This design was run with modified .lib files in place of the original ASAP7 PDK's. Gate delays, capacitances and power were changed (see the excerpt below), so these are not the results of the original ASAP7. The PDK's .lef, .gds and wire RC files are unchanged.

--- config.mk ---
export PLATFORM = asap7
export DESIGN_NAME = apb_rr_master_arbiter
export DESIGN_NICKNAME = d
export VERILOG_FILES = /design/src/rtl/apb_rr_master_arbiter.sv
export SDC_FILE = /design/constraint.sdc
export NUM_CORES = 1
export LEC_CHECK = 0
export BC_NLDM_LIB_FILES = /design/modified/asap7sc7p5t_AO_RVT_FF_nldm_211120.lib /design/modified/asap7sc7p5t_INVBUF_RVT_FF_nldm_220122.lib /design/modified/asap7sc7p5t_OA_RVT_FF_nldm_211120.lib /design/modified/asap7sc7p5t_SIMPLE_RVT_FF_nldm_211120.lib /design/modified/asap7sc7p5t_SEQ_RVT_FF_nldm_220123.lib
export BUFFER_PORTS_ARGS = -buffer_cell BUFx2_ASAP7_75t_R
export CAP_MARGIN = 5
export CORE_MARGIN = 1
export CORE_UTILIZATION = 35
export CORNER = BC
export CTS_CLUSTER_DIAMETER = 10
export DETAILED_ROUTE_END_ITERATION = 8
export GPL_ROUTABILITY_DRIVEN = 0
export PLACE_DENSITY = 0.65
export SYNTH_ARGS = -nofsm -noshare
export SYNTH_HDL_FRONTEND = slang
export SYNTH_SLANG_ARGS = --single-unit
--- constraint.sdc ---
# times in ps, capacitances in fF
create_clock -name HCLK -period 180 [get_ports HCLK]
set_clock_uncertainty 10 [all_clocks]
set_input_delay 18 -clock HCLK [delete_from_list [all_inputs] [get_ports HCLK]]
set_output_delay 18 -clock HCLK [all_outputs]
set_load 3 [all_outputs]
--- src/rtl/apb_rr_master_arbiter.sv ---
// Round-robin arbiter sharing one APB master port between NUM_REQ requesters.
// Optional ACCESS-phase timeout enabled by defining APB_TIMEOUT_EN.
module apb_rr_master_arbiter #(
  parameter int ADDR_WIDTH     = 32,
  parameter int DATA_WIDTH     = 32,
  parameter int NUM_REQ        = 2,
  parameter int TIMEOUT_CYCLES = 16
) (
  input  logic                            HCLK,
  input  logic                            HRESETn,
  input  logic [NUM_REQ-1:0]              req_valid,
  input  logic [NUM_REQ*ADDR_WIDTH-1:0]   req_addr,
  input  logic [NUM_REQ-1:0]              req_write,
  input  logic [NUM_REQ*DATA_WIDTH-1:0]   req_wdata,
  output logic [NUM_REQ-1:0]              req_done,
  output logic [DATA_WIDTH-1:0]           req_rdata,
  output logic                            req_err,
  output logic [NUM_REQ-1:0]              grant,
  output logic                            PSEL,
  output logic                            PENABLE,
  output logic [ADDR_WIDTH-1:0]           PADDR,
  output logic                            PWRITE,
  output logic [DATA_WIDTH-1:0]           PWDATA,
  input  logic [DATA_WIDTH-1:0]           PRDATA,
  input  logic                            PREADY,
  input  logic                            PSLVERR
);

  localparam int IDX_W = (NUM_REQ > 1) ? $clog2(NUM_REQ) : 1;

  if (NUM_REQ < 2 || NUM_REQ > 8 || TIMEOUT_CYCLES < 2) begin : g_bad_param
    $error("apb_rr_master_arbiter: NUM_REQ must be 2..8 and TIMEOUT_CYCLES >= 2");
  end

  typedef enum logic [1:0] {S_IDLE, S_SETUP, S_ACCESS} state_e;

  state_e                 state_q, state_d;
  logic [NUM_REQ-1:0]     grant_q, grant_d;
  logic [IDX_W-1:0]       last_q, last_d;
  logic [ADDR_WIDTH-1:0]  paddr_q, paddr_d;
  logic                   pwrite_q, pwrite_d;
  logic [DATA_WIDTH-1:0]  pwdata_q, pwdata_d;

  logic                   found;
  logic [IDX_W-1:0]       win_idx;
  logic                   timeout;
  logic                   complete;

`ifdef APB_TIMEOUT_EN
  localparam int CNT_W = $clog2(TIMEOUT_CYCLES + 1);

  logic [CNT_W-1:0] tmo_cnt_q, tmo_cnt_d;

  always_comb begin
    tmo_cnt_d = tmo_cnt_q;
    if (state_q == S_SETUP) begin
      tmo_cnt_d = '0;
    end else if (state_q == S_ACCESS && !PREADY) begin
      tmo_cnt_d = tmo_cnt_q + 1'b1;
    end
    timeout = (state_q == S_ACCESS) && !PREADY &&
              (tmo_cnt_q == CNT_W'(TIMEOUT_CYCLES - 1));
  end

  always_ff @(posedge HCLK) begin
    if (!HRESETn) tmo_cnt_q <= '0;
    else          tmo_cnt_q <= tmo_cnt_d;
  end
`else
  always_comb timeout = 1'b0;
`endif

  // Scan starts one past the previous owner and wraps; first pending requester wins.
  always_comb begin
    found   = 1'b0;
    win_idx = last_q;
    for (int unsigned i = 1; i <= NUM_REQ; i++) begin
      if (!found && req_valid[(32'(last_q) + i) % NUM_REQ]) begin
        found   = 1'b1;
        win_idx = IDX_W'((32'(last_q) + i) % NUM_REQ);
      end
    end
  end

  // Completion is suppressed while reset is asserted so an aborted transfer never reports done.
  always_comb begin
    complete  = HRESETn && (state_q == S_ACCESS) && (PREADY || timeout);
    req_done  = complete ? grant_q : '0;
    req_err   = complete && (PREADY ? PSLVERR : 1'b1);
    req_rdata = (complete && PREADY && !pwrite_q) ? PRDATA : '0;
    PSEL      = (state_q != S_IDLE);
    PENABLE   = (state_q == S_ACCESS);
    PADDR     = paddr_q;
    PWRITE    = pwrite_q;
    PWDATA    = pwdata_q;
    grant     = grant_q;
  end

  always_comb begin
    state_d  = state_q;
    grant_d  = grant_q;
    last_d   = last_q;
    paddr_d  = paddr_q;
    pwrite_d = pwrite_q;
    pwdata_d = pwdata_q;
    case (state_q)
      S_IDLE: begin
        if (found) begin
          state_d  = S_SETUP;
          grant_d  = {{(NUM_REQ-1){1'b0}}, 1'b1} << win_idx;
          last_d   = win_idx;
          paddr_d  = req_addr[win_idx*ADDR_WIDTH +: ADDR_WIDTH];
          pwrite_d = req_write[win_idx];
          if (req_write[win_idx]) begin
            pwdata_d = req_wdata[win_idx*DATA_WIDTH +: DATA_WIDTH];
          end
        end
      end
      S_SETUP: state_d = S_ACCESS;
      S_ACCESS: begin
        if (PREADY || timeout) begin
          state_d = S_IDLE;
          grant_d = '0;
        end
      end
      default: state_d = S_IDLE;
    endcase
  end

  always_ff @(posedge HCLK) begin
    if (!HRESETn) begin
      state_q  <= S_IDLE;
      grant_q  <= '0;
      last_q   <= IDX_W'(NUM_REQ - 1);
      paddr_q  <= '0;
      pwrite_q <= 1'b0;
      pwdata_q <= '0;
    end else begin
      state_q  <= state_d;
      grant_q  <= grant_d;
      last_q   <= last_d;
      paddr_q  <= paddr_d;
      pwrite_q <= pwrite_d;
      pwdata_q <= pwdata_d;
    end
  end

endmodule

--- asap7_excerpts/config.mk ---
# From asap7/config.mk (excerpt)
# The design's config.mk overrides what is set with ?=.
export DONT_USE_CELLS          = *x1p*_ASAP7* *xp*_ASAP7*
export DONT_USE_CELLS          += SDF* ICG*
export PLACE_DENSITY ?= 0.60
export MIN_ROUTING_LAYER       ?= M2
export MIN_CLK_ROUTING_LAYER   ?= M4
export MAX_ROUTING_LAYER       ?= M7
--- asap7_excerpts/tech.lef ---
# From asap7/lef/asap7_tech_1x_201209.lef (excerpt)
LAYER M1
  TYPE ROUTING ;
  DIRECTION VERTICAL ;
  PITCH 0.036 ;
  WIDTH 0.018 ;
END M1
LAYER M2
  TYPE ROUTING ;
  DIRECTION HORIZONTAL ;
  WIDTH 0.018 ;
  PITCH 0.045 0.036 ;
END M2
LAYER M3
  TYPE ROUTING ;
  DIRECTION VERTICAL ;
  PITCH 0.036 ;
  WIDTH 0.018 ;
END M3
LAYER M4
  TYPE ROUTING ;
  DIRECTION HORIZONTAL ;
  PITCH 0.048 ;
  WIDTH 0.024 ;
END M4
LAYER M5
  TYPE ROUTING ;
  DIRECTION VERTICAL ;
  PITCH 0.048 ;
  WIDTH 0.024 ;
END M5
LAYER M6
  TYPE ROUTING ;
  DIRECTION HORIZONTAL ;
  PITCH 0.064 ;
  WIDTH 0.032 ;
END M6
LAYER M7
  TYPE ROUTING ;
  DIRECTION VERTICAL ;
  PITCH 0.064 ;
  WIDTH 0.032 ;
  TYPE ROUTING ;
  DIRECTION VERTICAL ;
END M7
# From asap7/lef/asap7sc7p5t_28_R_1x_220121a.lef (excerpt)
SITE asap7sc7p5t
  CLASS CORE ;
  SIZE 0.054 BY 0.270 ;
END asap7sc7p5t
--- asap7_excerpts/setRC.tcl ---
# From asap7/setRC.tcl (excerpt)
# kohm/um and fF/um, for estimates until the routed wires are extracted.
set_layer_rc -layer M2 -resistance 4.62311E-02 -capacitance 1.84542E-01
set_layer_rc -layer M3 -resistance 3.63251E-02 -capacitance 1.53955E-01
set_layer_rc -layer M4 -resistance 2.03083E-02 -capacitance 1.89434E-01
set_layer_rc -layer M5 -resistance 1.93005E-02 -capacitance 1.71593E-01
set_layer_rc -layer M6 -resistance 1.18619E-02 -capacitance 1.76146E-01
set_layer_rc -layer M7 -resistance 1.25311E-02 -capacitance 1.47030E-01
set_wire_rc -signal -resistance 3.23151E-02 -capacitance 1.73323E-01
set_wire_rc -clock -resistance 5.13971E-02 -capacitance 1.44549E-01
--- asap7_excerpts/modified/cells.lib ---
/* modified .lib: these are not the original PDK's values */
/* An excerpt, not the whole library; the values are the modified ones that the flow read. It holds,
   for a selection of cell families, the type with the most instances after synthesis of run 1. It
   also covers part of the worst setup path after layout of run 1. Some of that path's arcs have
   their delay table, with only the index points near the path's slews and loads. Further tables are
   examples, with their first few index points only. All files have the units and conditions of the
   first. Other cells, attributes and tables are omitted. */
/* /design/modified/asap7sc7p5t_AO_RVT_FF_nldm_211120.lib (modified) */
library (asap7sc7p5t_AO_RVT_FF_nldm_211120) {
  delay_model : table_lookup;
  capacitive_load_unit (1,ff);
  leakage_power_unit : "1pW";
  time_unit : "1ps";
  voltage_unit : "1V";
  input_threshold_pct_fall : 50;
  input_threshold_pct_rise : 50;
  nom_voltage : 0.77;
  output_threshold_pct_fall : 50;
  output_threshold_pct_rise : 50;
  slew_lower_threshold_pct_fall : 10;
  slew_lower_threshold_pct_rise : 10;
  slew_upper_threshold_pct_fall : 90;
  slew_upper_threshold_pct_rise : 90;
  lu_table_template (delay_template_7x7_x1) {
    variable_1 : input_net_transition;
    variable_2 : total_output_net_capacitance;
  }
  cell (AO21x1_ASAP7_75t_R) {
    area : 0.08748;
    leakage_power () {
      value : 71.3531;
    }
    pin (Y) {
      direction : output;
      function : "(A1 * A2) + (B)";
      timing () {
        related_pin : "A1";
        timing_sense : positive_unate;
        timing_type : combinational;
        cell_rise (delay_template_7x7_x1) {
          index_1 ("5, 10, 20");
          index_2 ("0.72, 1.44, 2.88");
          values ( \
            "7.01413, 8.30809, 10.6258", \
            "7.51357, 8.80964, 11.1242", \
            "8.34047, 9.66025, 11.9995" \
          );
        }
      }
    }
    pin (A1) {
      direction : input;
      capacitance : 0.508407;
    }
    pin (A2) {
      direction : input;
      capacitance : 0.520022;
    }
    pin (B) {
      direction : input;
      capacitance : 0.52026;
    }
  }
}
/* /design/modified/asap7sc7p5t_INVBUF_RVT_FF_nldm_220122.lib (modified) */
library (asap7sc7p5t_INVBUF_RVT_FF_nldm_211120) {
  lu_table_template (delay_template_7x7_x1) {
    variable_1 : input_net_transition;
    variable_2 : total_output_net_capacitance;
  }
  cell (BUFx2_ASAP7_75t_R) {
    area : 0.0729;
    pin (Y) {
      direction : output;
      function : "A";
      timing () {
        related_pin : "A";
        timing_sense : positive_unate;
        timing_type : combinational;
        cell_rise (delay_template_7x7_x1) {
          index_1 ("5, 10, 20");
          index_2 ("2.88, 5.76");
          values ( \
            "8.93602, 11.3557", \
            "9.84232, 12.2634", \
            "11.4461, 13.8611" \
          );
        }
      }
    }
    pin (A) {
      direction : input;
      capacitance : 0.68091;
    }
  }
  cell (BUFx3_ASAP7_75t_R) {
    area : 0.08748;
    leakage_power () {
      value : 62.6232;
    }
    pin (Y) {
      direction : output;
      function : "A";
    }
    pin (A) {
      direction : input;
      capacitance : 0.818345;
    }
  }
  cell (INVx1_ASAP7_75t_R) {
    area : 0.04374;
    leakage_power () {
      value : 21.5267;
    }
    pin (Y) {
      direction : output;
      function : "!A";
    }
    pin (A) {
      direction : input;
      capacitance : 0.69739;
    }
  }
  cell (INVx2_ASAP7_75t_R) {
    area : 0.05832;
    pin (Y) {
      direction : output;
      function : "!A";
      timing () {
        related_pin : "A";
        timing_sense : negative_unate;
        timing_type : combinational;
        cell_rise (delay_template_7x7_x1) {
          index_1 ("5, 10, 20");
          index_2 ("2.88, 5.76, 11.52");
          values ( \
            "4.57953, 7.17141, 12.2481", \
            "5.71461, 8.26137, 13.3758", \
            "7.54614, 10.6121, 15.7242" \
          );
        }
      }
    }
    pin (A) {
      direction : input;
      capacitance : 1.34686;
    }
  }
}
/* /design/modified/asap7sc7p5t_OA_RVT_FF_nldm_211120.lib (modified) */
library (asap7sc7p5t_OA_RVT_FF_nldm_211120) {
  lu_table_template (delay_template_7x7_x1) {
    variable_1 : input_net_transition;
    variable_2 : total_output_net_capacitance;
  }
  power_lut_template (power_template_7x7_x1) {
    variable_1 : input_transition_time;
    variable_2 : total_output_net_capacitance;
  }
  cell (OA211x2_ASAP7_75t_R) {
    area : 0.11664;
    leakage_power () {
      value : 74.7116;
    }
    pin (Y) {
      direction : output;
      function : "(A1 * B * C) + (A2 * B * C)";
      timing () {
        related_pin : "A1";
        timing_sense : positive_unate;
        timing_type : combinational;
        cell_rise (delay_template_7x7_x1) {
          index_1 ("5, 10, 20");
          index_2 ("1.44, 2.88, 5.76");
          values ( \
            "11.809, 13.5685, 16.4746", \
            "12.675, 14.3762, 17.2962", \
            "14.3424, 16.0848, 18.9939" \
          );
        }
      }
      internal_power () {
        related_pin : "C";
        when : "(!A1 * A2 * B)";
        rise_power (power_template_7x7_x1) {
          index_1 ("5, 10, 20");
          index_2 ("1.44, 2.88");
          values ( \
            "0.258802, 0.265568", \
            "0.256402, 0.262939", \
            "0.253423, 0.258945" \
          );
        }
      }
    }
    pin (A1) {
      direction : input;
      capacitance : 0.422109;
    }
    pin (A2) {
      direction : input;
      capacitance : 0.444927;
    }
    pin (B) {
      direction : input;
      capacitance : 0.340873;
    }
    pin (C) {
      direction : input;
      capacitance : 0.348864;
    }
  }
}
/* /design/modified/asap7sc7p5t_SIMPLE_RVT_FF_nldm_211120.lib (modified) */
library (asap7sc7p5t_SIMPLE_RVT_FF_nldm_250407) {
  lu_table_template (delay_template_7x7) {
    variable_1 : input_net_transition;
    variable_2 : total_output_net_capacitance;
  }
  power_lut_template (power_template_7x7) {
    variable_1 : input_transition_time;
    variable_2 : total_output_net_capacitance;
  }
  cell (AND2x2_ASAP7_75t_R) {
    area : 0.08748;
    cell_leakage_power : 47.5225;
    leakage_power () {
      value : 47.5225;
    }
    pin (Y) {
      direction : output;
      function : "(A * B)";
      timing () {
        related_pin : "B";
        timing_sense : positive_unate;
        timing_type : combinational;
        cell_rise (delay_template_7x7) {
          index_1 ("10, 20, 40");
          index_2 ("1.44, 2.88, 5.76");
          values ( \
            "12.0055, 13.8809, 17.1296", \
            "14.0055, 15.8799, 19.1439", \
            "16.65, 18.5623, 21.8642" \
          );
        }
      }
      internal_power () {
        related_pin : "B";
        rise_power (power_template_7x7) {
          index_1 ("5, 10");
          index_2 ("1.44, 2.88");
          values ( \
            "0.525501, 0.54305", \
            "0.517555, 0.532894" \
          );
        }
      }
    }
    pin (A) {
      direction : input;
      capacitance : 0.537251;
    }
    pin (B) {
      direction : input;
      capacitance : 0.54816;
    }
  }
  cell (AND4x1_ASAP7_75t_R) {
    area : 0.10206;
    pin (Y) {
      direction : output;
      function : "(A * B * C * D)";
      timing () {
        related_pin : "D";
        timing_sense : positive_unate;
        timing_type : combinational;
        cell_rise (delay_template_7x7) {
          index_1 ("5, 10, 20");
          index_2 ("0.72, 1.44, 2.88");
          values ( \
            "16.1555, 18.3209, 21.9524", \
            "16.6032, 18.7665, 22.3935", \
            "17.3833, 19.5463, 23.1705" \
          );
        }
      }
    }
    pin (A) {
      direction : input;
      capacitance : 0.62471;
    }
    pin (B) {
      direction : input;
      capacitance : 0.583166;
    }
    pin (C) {
      direction : input;
      capacitance : 0.581505;
    }
    pin (D) {
      direction : input;
      capacitance : 0.598553;
    }
  }
  cell (NAND2x1_ASAP7_75t_R) {
    area : 0.08748;
    cell_leakage_power : 70.1019;
    leakage_power () {
      value : 70.1019;
    }
    pin (Y) {
      direction : output;
      function : "(!A) + (!B)";
      timing () {
        related_pin : "A";
        timing_sense : negative_unate;
        timing_type : combinational;
        cell_rise (delay_template_7x7) {
          index_1 ("5, 10, 20");
          index_2 ("0.72, 1.44, 2.88");
          values ( \
            "4.11012, 5.17132, 7.23413", \
            "4.97881, 6.04635, 8.1232", \
            "6.51598, 7.78618, 9.94492" \
          );
        }
      }
    }
    pin (A) {
      direction : input;
      capacitance : 0.971082;
    }
    pin (B) {
      direction : input;
      capacitance : 0.972495;
    }
  }
  cell (NOR2x1_ASAP7_75t_R) {
    area : 0.08748;
    cell_leakage_power : 39.4507;
    leakage_power () {
      value : 39.4507;
    }
    pin (Y) {
      direction : output;
      function : "(!A * !B)";
      timing () {
        related_pin : "A";
        timing_sense : negative_unate;
        timing_type : combinational;
        cell_rise (delay_template_7x7) {
          index_1 ("5, 10, 20");
          index_2 ("0.72, 1.44, 2.88");
          values ( \
            "5.69748, 7.28375, 10.3863", \
            "6.72087, 8.35777, 11.4758", \
            "8.03932, 9.99096, 13.4556" \
          );
        }
      }
    }
    pin (A) {
      direction : input;
      capacitance : 0.838869;
    }
    pin (B) {
      direction : input;
      capacitance : 0.850226;
    }
  }
  cell (OR3x1_ASAP7_75t_R) {
    area : 0.08748;
    cell_leakage_power : 40.0437;
    leakage_power () {
      value : 40.0437;
    }
    pin (Y) {
      direction : output;
      function : "(A) + (B) + (C)";
      timing () {
        related_pin : "A";
        timing_sense : positive_unate;
        timing_type : combinational;
        cell_rise (delay_template_7x7) {
          index_1 ("5, 10, 20");
          index_2 ("0.72, 1.44");
          values ( \
            "6.09117, 7.36032", \
            "6.94924, 8.21999", \
            "8.1213, 9.41035" \
          );
        }
      }
    }
    pin (A) {
      direction : input;
      capacitance : 0.68638;
    }
    pin (B) {
      direction : input;
      capacitance : 0.643846;
    }
    pin (C) {
      direction : input;
      capacitance : 0.678581;
    }
  }
}
/* /design/modified/asap7sc7p5t_SEQ_RVT_FF_nldm_220123.lib (modified) */
library (asap7sc7p5t_SEQ_RVT_FF_nldm_220123) {
  lu_table_template (delay_template_7x7) {
    variable_1 : input_net_transition;
    variable_2 : total_output_net_capacitance;
  }
  power_lut_template (passive_power_template_7x1) {
    variable_1 : input_transition_time;
  }
  cell (DFFHQNx1_ASAP7_75t_R) {
    area : 0.2916;
    leakage_power () {
      value : 84.3909;
    }
    pin (QN) {
      direction : output;
      function : "IQN";
      timing () {
        related_pin : "CLK";
        timing_sense : non_unate;
        timing_type : rising_edge;
        cell_fall (delay_template_7x7) {
          index_1 ("10, 20, 40");
          index_2 ("1.44, 2.88, 5.76, 11.52");
          values ( \
            "19.7781, 22.8404, 27.5356, 35.36", \
            "21.2175, 24.2766, 28.9734, 36.8138", \
            "23.2958, 26.3541, 31.0508, 38.8857" \
          );
        }
      }
    }
    pin (CLK) {
      direction : input;
      capacitance : 0.490689;
      internal_power () {
        when : "(!D * !QN)";
        fall_power (passive_power_template_7x1) {
          index_1 ("5, 10");
          values ( \
            "0.832129, 0.825412" \
          );
        }
      }
    }
    pin (D) {
      direction : input;
      capacitance : 0.584069;
    }
    ff (IQN,IQNN) {
      clocked_on : "CLK";
      next_state : "!D";
    }
  }
}
Results with the modified .lib:
== Cells and area after synthesis of run 1, for the excerpt's cell types ==
Instances and area
  AND2x2: count 101, total area 8.835 µm²
  INVx1: count 71, total area 3.106 µm²
  DFFHQNx1: count 70, total area 20.412 µm²
  OA211x2: count 66, total area 7.698 µm²
  NAND2x1: count 66, total area 5.774 µm²
  AO21x1: count 65, total area 5.686 µm²
  BUFx3: count 39, total area 3.412 µm²
  BUFx2: count 29, total area 2.114 µm²
  AND4x1: count 4, total area 0.408 µm²
  NOR2x1: count 2, total area 0.175 µm²
  OR3x1: count 2, total area 0.175 µm²
  INVx2: count 1, total area 0.058 µm²
  other types (7): count 45, total area 6.386 µm²
  all cells: count 561, total area 64.239 µm²

== Worst setup path after layout of run 1, arc by arc ==
Loads are pin plus wire capacitance. Wire resistance can move a delay away from a plain table lookup.
Start of the path
  path kind: flip-flop to output port
  launch clock arrival: 27.1 ps
Arc by arc
  DFFHQNx1: arc CLK to QN, edge in and out rise to fall, wire delay to the input 0.0 ps, input transition 10.7 ps, load capacitance 3.16 fF, arc delay 23.3 ps, output arrival 50.4 ps
  INVx2: arc A to Y, edge in and out fall to rise, wire delay to the input 0.2 ps, input transition 14.1 ps, load capacitance 2.93 fF, arc delay 6.5 ps, output arrival 57.1 ps
  AND2x4: arc A to Y, edge in and out rise to rise, wire delay to the input 0.2 ps, input transition 8.2 ps, load capacitance 3.50 fF, arc delay 11.3 ps, output arrival 68.6 ps
  AND4x1: arc D to Y, edge in and out rise to rise, wire delay to the input 0.3 ps, input transition 7.3 ps, load capacitance 0.86 fF, arc delay 16.8 ps, output arrival 85.7 ps
  BUFx3: arc A to Y, edge in and out rise to rise, wire delay to the input 0.1 ps, input transition 8.3 ps, load capacitance 20.71 fF, arc delay 15.9 ps, output arrival 101.7 ps
  AND2x2: arc B to Y, edge in and out rise to rise, wire delay to the input 4.8 ps, input transition 31.9 ps, load capacitance 0.75 fF, arc delay 14.7 ps, output arrival 121.1 ps
  BUFx2: arc A to Y, edge in and out rise to rise, wire delay to the input 0.1 ps, input transition 5.2 ps, load capacitance 3.42 fF, arc delay 9.2 ps, output arrival 130.4 ps
At the end point
  arrival: 130.8 ps
  data required time: 152.0 ps
  setup slack: 21.2 ps

Results with the modified .lib:
==> metrics, run 1 <==
Die Width between 15 and 20 µm; Critical Path Slowest Stage Cell DFFHQNx1; Comb pwr share 0.346; CP cell instances INVx2 -> AND2x4 -> AND4x1 -> BUFx3 -> AND2x2 -> BUFx2; Sw Ratio 0.293; Std-Cell Rows between 40 and 50; share of layout cells above drive strength 1 0.646; All-Layer GR Usage 0.0791; ANT nets after route 0; TritonCTS clock tree built; FF/Latch Area 20.4 µm²; most frequent cells in the layout BUFx2, AND2x2, INVx1; final net count 974; final setup vio count 0; Vias around 5.3k; total CTS buffers 9; DRT Pass-1 Iters 3; vias in the first global route approximately 5.0k; CTS max path bufs 2; VDD IR max 4.81 mV; CP max FO 32; clock power share 0.221; detailed-route DRC error count 0; CP peak stage delay 23 ps; H-tree depth 3; crit path buf inv count 3; area of the mapped netlist 64.2 µm²; PwrDens roughly 23000 mW/mm²; Rel. slew slack 0.572; CP startpoint kind flop; post-layout min period 159 ps; IO Count 272; CTS resizes 0; Synth cell types 19; largest cells by area after synthesis DFFHQNx1, AND2x2, OA211x2, NAND2x1, AO21x1; Die Y approximately 16 µm; dpl cell area about 77 µm²; NetSw around 0.57 mW; Design Area, Final 83.0 µm²; Yosys top cell by area DFFHQNx1; Cells after Synth approximately 560; # fillers 930; most common cell after layout, fill and taps aside BUFx2; Critical Path RT approximately 150 ps; P_leak about 31 nW; Hold Crit Class in2reg; Crit Path Class reg2out; Max Cap Viol 0; CP delay by family, top simple AND/OR/NAND/NOR gates; Vias/cell about 5.8; Int Pwr ~1.4 mW; Seq/Total Area, Yosys 0.318; core area around 180 µm²; initial drt markers roughly 110; status finished clean; Reg clk slew, reported paths around 11 ps; Detailed Route WL between 1500 and 2000 µm; Area growth syn-to-layout 29.2%; Slew Limit Fails 0; syn_nets around 730; achievable frequency approximately 6300 MHz; final hold vios 0; RSZ-0062 raised after global routing false; Mean Syn Cell Area between 0.1 and 0.15 µm²; TNS Setup 0 ps; #FFs+latches synth 70; Worst-Skew Late Latency around 27 ps; Yosys warning count 1; DP HPWL roughly 1200 µm; Power Total 1.94 mW; final worst-path cycle share 0.882; Die Area between 200 and 250 µm²; Flop pwr share 0.434; top cell type's share of synthesized area 0.318; n_diodes 0; detailed-route wire length per cell around 1.8 µm; worst slew pin tran 137 ps; clk root buf BUFx4; crit path DAT about 130 ps; first-pass GRT wire length roughly 2500 µm; largest net degree at the start of global routing 74; port buffer count between 200 and 300; area of the multi-input gates approximately 30 µm²; Worst Setup End Kind primary output; initial core utilization 0.360; Sink Count 70; Overflow after GRT 0
routing by layer:
metal  vias to the layer above  global-route usage  wire (µm)
M3                         383               0.130        616
M1                        2218                   -          -
M7                           -                   0          0
M4                         158              0.0394        180
M5                           0              0.0437        152
M2                        2509               0.181        675
M6                           0                   0          0
cell usage after synthesis, drive strengths merged:
cell,n
OA211,66
OR3,2
NAND2,66
DFFHQN,70
OAI21,5
INV,72
OAI22,1
AND4,4
AND3,1
OA21,2
BUF,103
AND2,102
NOR2,2
AO21,65
worst min-delay path: stages:
cell and delay [ps]:
BUFx2 6, AO21x1 7, OA211x2 13
flip-flops by register name (all words and copies together) (netlist names):
register	count
PADDR	32
PWDATA	32
grant	2
state_q	2
PWRITE	1
last_q	1
power by group through the flow:
| stage | logic (mW) | clock network [mW] | registers [mW] |
|---|---|---|---|
| 2_1_floorplan | 0.599 | 0 | 0.856 |
| 3_3_place_gp | 0.641 | 0 | 0.860 |
| 3_5_place_dp | 0.639 | 0 | 0.860 |
| 4_1_cts | 0.669 | 0.439 | 0.844 |
| 5_1_grt | 0.704 | 0.457 | 0.847 |
| 6_report | 0.672 | 0.429 | 0.843 |
final timing paths:
| check | from | endpoint | slack [ps] | cells after the start |
|---|---|---|---|---|
| setup / recovery | state_q[1] | req_rdata[11] | 21 | 6 |
| setup reg to reg | state_q[0] | PADDR[3] | 40 | 5 |
| hold reg to reg | last_q | last_q | 17 | 2 |
| hold / removal | req_wdata[57] | PWDATA[25] | 2 | 3 |
what timing repair did:
action	in CTS	in global routing
hold endpoints to repair	53	5
hold buffers	53	5
setup buffers	0	0
area by class of cell:
cell class	instances	area share
multi-input cells	316	0.361
repair buffers	337	0.300
flip-flops and latches	70	0.246
inverters	72	0.0381
well taps	98	0.0344
clock buffers	12	0.0167
clock inverters	4	0.00387
metrics by stage:
step	hold WS (ps)	utilization	setup slack [ps]	instances
floorplan	16.0	-	62.5	561
global placement	17.2	0.431	51.3	835
detailed placement	16.9	0.431	51.3	835
CTS	0.0204	0.463	22.2	904
global route	0.00944	0.465	16.1	909
finish	1.59	0.465	21.2	909
logic make-up (layout without fill, tap and decap cells):
| kind of cell | count (synthesis) | in the layout | share of synthesized area |
|---|---|---|---|
| compound gates | 139 | 139 | 0.223 |
| simple gates | 177 | 177 | 0.243 |
| flops | 70 | 70 | 0.318 |
| buf+inv | 175 | 425 | 0.217 |
Power figures use the tool's default switching activity.
==> run 2, diff against run 1 <==
Settings changed: PLACE_DENSITY 0.65 to default, PLACE_DENSITY_LB_ADDON from default to 0.08.
Results with the modified .lib:
==> run 2 against run 1 <==
  * Total power rose by 3.8%
  * Largest cell class unchanged
  * Global-route usage rose by 0.31 points
  * Critical endpoint is now req_rdata[4]
  * Clock power rose by 18%
==> metrics, run 2 (synthesized netlist as in run 1, its figures left out) <==
DRT Pass-1 Iters 4 (+1); Hold Path End PWDATA[15]; final setup vio count 0 (unchanged); Reg clk slew, reported paths 10 ps (about the same); RSZ-0062 raised after global routing false; CP startpoint kind flop; status finished clean; DRT M2 WL 635 µm (-5.9%); M3 WL 665 µm (+8.0%); All-Layer GR Usage 0.0822 (+0.00307); most common cell after layout, fill and taps aside BUFx2; Rel. slew slack 0.740 (+0.169); Placement Setup Slack 48.1 ps (-3.27 ps); initial drt markers 149 (+39%); Worst-Skew Late Latency 27 ps (about the same); Sink Count 70 (unchanged); crit path DAT 130 ps (about the same); worst slew pin tran 83.1 ps (-54.0 ps); worst reg2reg path depth 5 (unchanged); CP cell instances INVx2 -> AND2x4 -> AND4x1 -> BUFx3 -> AND2x2 -> BUFx2; PwrDens 24200 mW/mm² (+3.3%); Worst Setup End Kind primary output; n_diodes 0 (unchanged); Hold Crit Class in2reg; Power Total 2.02 mW (+3.8%); CP max FO 32 (unchanged); Crit Path Class reg2out; hold slack 1.77 ps (+0.182 ps); post-layout min period 158 ps (-0.541 ps); Vias/cell 5.82 (+0.38%); Critical Path Slowest Stage Cell DFFHQNx1; Slew Limit Fails 0 (unchanged); Area growth syn-to-layout 29.8%; PnR worst setup slack 21.7 ps (+0.541 ps); Worst R2R Setup Slack 37 ps (-4 ps); IO Count 272 (unchanged); core area 179 µm² (unchanged); final net count 975 (+0.10%); Std-Cell Rows 49 (unchanged); M4 routed WL 167 µm (-7.2%); P_leak 31.4 nW (+0.51%); Critical Path RT 152 ps (about the same); detailed-route DRC error count 0 (unchanged); Max Cap Viol 0 (unchanged); WHS Path Cells 3 (unchanged); vias in the first global route 5337 (+6.3%); Vias 5294 (+0.49%); CTS max path bufs 2 (unchanged); DP HPWL 1210 µm (+4.7%); share of layout cells above drive strength 1 0.647 (about the same); worst r2r dst last_q; most frequent cells in the layout BUFx2, AND2x2, INVx1; Die Area 242 µm² (unchanged); TNS Setup 0 ps (unchanged); largest net degree at the start of global routing 74 (unchanged); Die Width 15.5 µm (unchanged); Max Used Layer M5; VDD IR max 6.07 mV (+26%); R2R Path Start last_q; initial core utilization 0.360 (unchanged); final hold vios 0 (unchanged); TritonCTS clock tree built; CP peak stage delay 23 ps (about the same); port buffer count 271 (unchanged); H-tree depth 3 (unchanged); detailed-route wire length per cell 1.80 µm (+0.51%); clk root buf BUFx4; first-pass GRT wire length 2580 µm (+3.8%); Detailed Route WL 1630 µm (+0.62%); hold path startpoint req_wdata[47]; total CTS buffers 9 (unchanged); ANT nets after route 0 (unchanged); final worst-path cycle share 0.879 (-0.00301); Overflow after GRT 0 (unchanged); Die Y 15.5 µm (unchanged); achievable frequency 6320 MHz (+0.34%)
[run 2: cell types whose count changed in the layout (fill, tap and decap cells not counted), sizes merged]
cell,delta
BUF,+3
INV,-2
[run 2: report_power, final]
group / switching, mW / internal [mW] / leakage, nW / total (mW)
sequential: 0.0492 / 0.794 / 6.31 / 0.843
combinational: 0.299 / 0.370 / 24.3 / 0.669
clock: 0.221 / 0.284 / 0.843 / 0.505
total: 0.570 / 1.45 / 31.4 / 2.02
[run 2: final cells by class]
| type | instances | area, µm² |
|---|---|---|
| fill | 938 | 95.2 |
| multi-input combinational | 316 | 29.9 |
| timing repair buffer | 338 | 25.0 |
| sequential | 70 | 20.4 |
| inverter | 72 | 3.16 |
| tap | 98 | 2.86 |
| clock buffer | 14 | 1.88 |
| clock inverter | 2 | 0.175 |
[run 2: worst max-delay path: cells and delay by family (launching register included)]
| kind | cells | cell delay (ps) |
|---|---|---|
| buffers and inverters | 3 | 33 |
| flip-flops | 1 | 23 |
| AND/OR/NAND/NOR | 3 | 43 |
[run 2: per-layer routing]
| layer | global-route usage | up-vias |
|---|---|---|
| M2 | 0.177 | 2528 |
| M7 | 0 | - |
| M1 | - | 2220 |
| M3 | 0.140 | 369 |
| M5 | 0.0487 | 0 |
| M6 | 0 | 0 |
| M4 | 0.0419 | 177 |
[run 2: worst max path at each step]
stage / slack, ps / end / depth (start not counted) / from
global placement: 41 / PWDATA[24] / 7 / req_valid[1]
CTS: 23 / req_rdata[4] / 6 / state_q[1]
floorplan: 63 / req_rdata[0] / 5 / state_q[1]
global route: 16 / req_rdata[12] / 6 / state_q[1]
finish: 22 / req_rdata[4] / 6 / state_q[1]
detailed placement: 48 / PWDATA[24] / 7 / req_valid[1]
[run 2: timing repair]
action                    CTS  global route
setup buffers               0             0
resized for setup           0             0
hold endpoints to repair   50            10
hold buffers               50            10
[run 2: metrics by stage]
stage           util  std cells  area (µm²)
2_1_floorplan      -        561        64.2
3_3_place_gp   0.431        834        77.0
3_5_place_dp   0.431        834        77.0
4_1_cts        0.463        900        82.7
5_1_grt        0.467        910        83.4
6_report       0.467        910        83.4
==> run 3, diff against run 2 <==
Settings changed: CELL_PAD_IN_SITES_DETAIL_PLACEMENT from default to 2, CELL_PAD_IN_SITES_GLOBAL_PLACEMENT from default to 2, CORE_UTILIZATION 35 to 28.
Results with the modified .lib:
==> run 3 against run 2 <==
  * Critical path depth unchanged
  * Clock power down 16%
  * Register-to-register slack about the same
==> metrics, run 3 (synthesized netlist as in run 1, its figures left out) <==
status finished clean; Die Width 17.1 µm (+10%); Cell Count, Final, Fillers Out 925 (+1.6%); P_leak 31.4 nW (about the same); DP HPWL 1480 µm (+22%); Sink Count 70 (unchanged); crit path DAT 131 ps (about the same); Placement Setup Slack 48.8 ps (+0.705 ps); PwrDens 23200 mW/mm² (-4.0%); H-tree depth 3 (unchanged); most common cell after layout, fill and taps aside BUFx2; final hold vios 0 (unchanged); Placed Cells 848 (+1.7%); Max Cap Viol 0 (unchanged); IO Count 272 (unchanged); total CTS buffers 9 (unchanged); Critical Path RT 152 ps (about the same); CP max FO 32 (unchanged); R2R Path Start last_q; Vias 5433 (+2.6%); Detailed Route WL 1930 µm (+18%); first-pass GRT wire length 3000 µm (+16%); Die Y 17.1 µm (+10%); final worst-path cycle share 0.882 (+0.00243); Worst-Skew Late Latency 27 ps (about the same); Hold Crit Class in2reg; CTS resizes 0 (unchanged); n_diodes 0 (unchanged); Std-Cell Rows 55 (+12%); final setup vio count 0 (unchanged); DRT Pass-1 Iters 4 (unchanged); Area growth syn-to-layout 30.3%; Slew Limit Fails 0 (unchanged); Post-Route Utilization 0.373 (-0.0941); Overflow after GRT 0 (unchanged); ANT nets after route 0 (unchanged); hold path startpoint req_wdata[54]; WHS Path Cells 3 (unchanged); worst slew pin tran 76.9 ps (-6.24 ps); CTS max path bufs 2 (unchanged); All-Layer GR Usage 0.0792 (-0.00300); CP startpoint kind flop; Vias/cell 5.87 (+0.96%); TNS Setup 0 ps (unchanged); port buffer count 271 (unchanged); detailed-route wire length per cell 2.09 µm (+16%); Worst Setup End Kind primary output; share of layout cells above drive strength 1 0.648 (+0.00130); Reg clk slew, reported paths 11 ps (about the same); most frequent cells in the layout BUFx2, AND2x2, INVx1; Worst R2R Setup Slack 36 ps (about the same); achievable frequency 6300 MHz (-0.28%); RSZ-0062 raised after global routing false; initial core utilization 0.286 (-0.0736); largest net degree at the start of global routing 74 (unchanged); clk root buf BUFx4; final net count 978 (+0.31%); Die Area 294 µm² (+22%); PnR worst setup slack 21.3 ps (-0.437 ps); Hold Path End PWDATA[22]; Crit Path Class reg2out; detailed-route DRC error count 0 (unchanged); core area 225 µm² (+26%); Rel. slew slack 0.760 (+0.0195); worst reg2reg path depth 6 (+1); initial drt markers 111 (-26%); TritonCTS clock tree built; worst r2r dst PWDATA[26]; VDD IR max 4.67 mV (-23%); crit path from state_q[1]; post-layout min period 159 ps (+0.437 ps); vias in the first global route 5843 (+9.5%)
[run 3: worst max-delay path by stage]
stage | end | slack, ps | cells after the start
floorplan | req_rdata[0] | 63 | 5
global placement | last_q | 49 | 6
detailed placement | last_q | 49 | 6
CTS | req_rdata[11] | 19 | 6
global route | req_rdata[11] | 15 | 6
finish | req_rdata[11] | 21 | 6
[run 3: power breakdown]
| part | switching, mW | internal (mW) | total (mW) |
|---|---|---|---|
| combinational | 0.304 | 0.374 | 0.679 |
| clock | 0.226 | 0.196 | 0.422 |
| sequential | 0.0502 | 0.793 | 0.843 |
[run 3: area by class of cell]
class                      instances  area [µm²]
fill                            1523         141
tap                              110        3.21
timing repair buffer             341        25.3
multi-input combinational        316        29.9
clock buffer                      12        1.31
sequential                        70        20.4
inverter                          72        3.16
clock inverter                     4       0.335
[run 3: metal layers]
| metal | global-route usage | routed length, µm | up-vias |
|---|---|---|---|
| M1 | - | - | 2226 |
| M2 | 0.156 | 736 | 2685 |
| M3 | 0.154 | 860 | 345 |
| M4 | 0.0384 | 182 | 177 |
| M5 | 0.0400 | 151 | 0 |
| M6 | 0 | 0 | 0 |
| M7 | 0 | 0 | - |
[run 3: timing repair]
item | 4_1_cts | 5_1_grt
setup buffers | 0 | 0
hold buffers | 59 | 2
endpoints found under the setup margin | 0 | 0
endpoints found under the hold margin | 59 | 2
[run 3: worst max-delay path, stage by stage, from the launching register on]
cell      delay (ps)
DFFHQNx1          23
INVx2              7
AND2x4            12
AND4x1            17
BUFx3             16
AND2x2            15
BUFx2              9
[run 3: stage by stage]
stage / hold slack [ps] / cell area [µm²] / total power [mW]
after CTS: 0.123 / 83.5 / 1.97
after detailed placement: 17.3 / 77.6 / 1.52
after global routing: 0.330 / 83.7 / 2.02
final: 1.86 / 83.7 / 1.94
after floorplan: 16.0 / 64.2 / 1.46
after global placement: 17.0 / 77.6 / 1.51
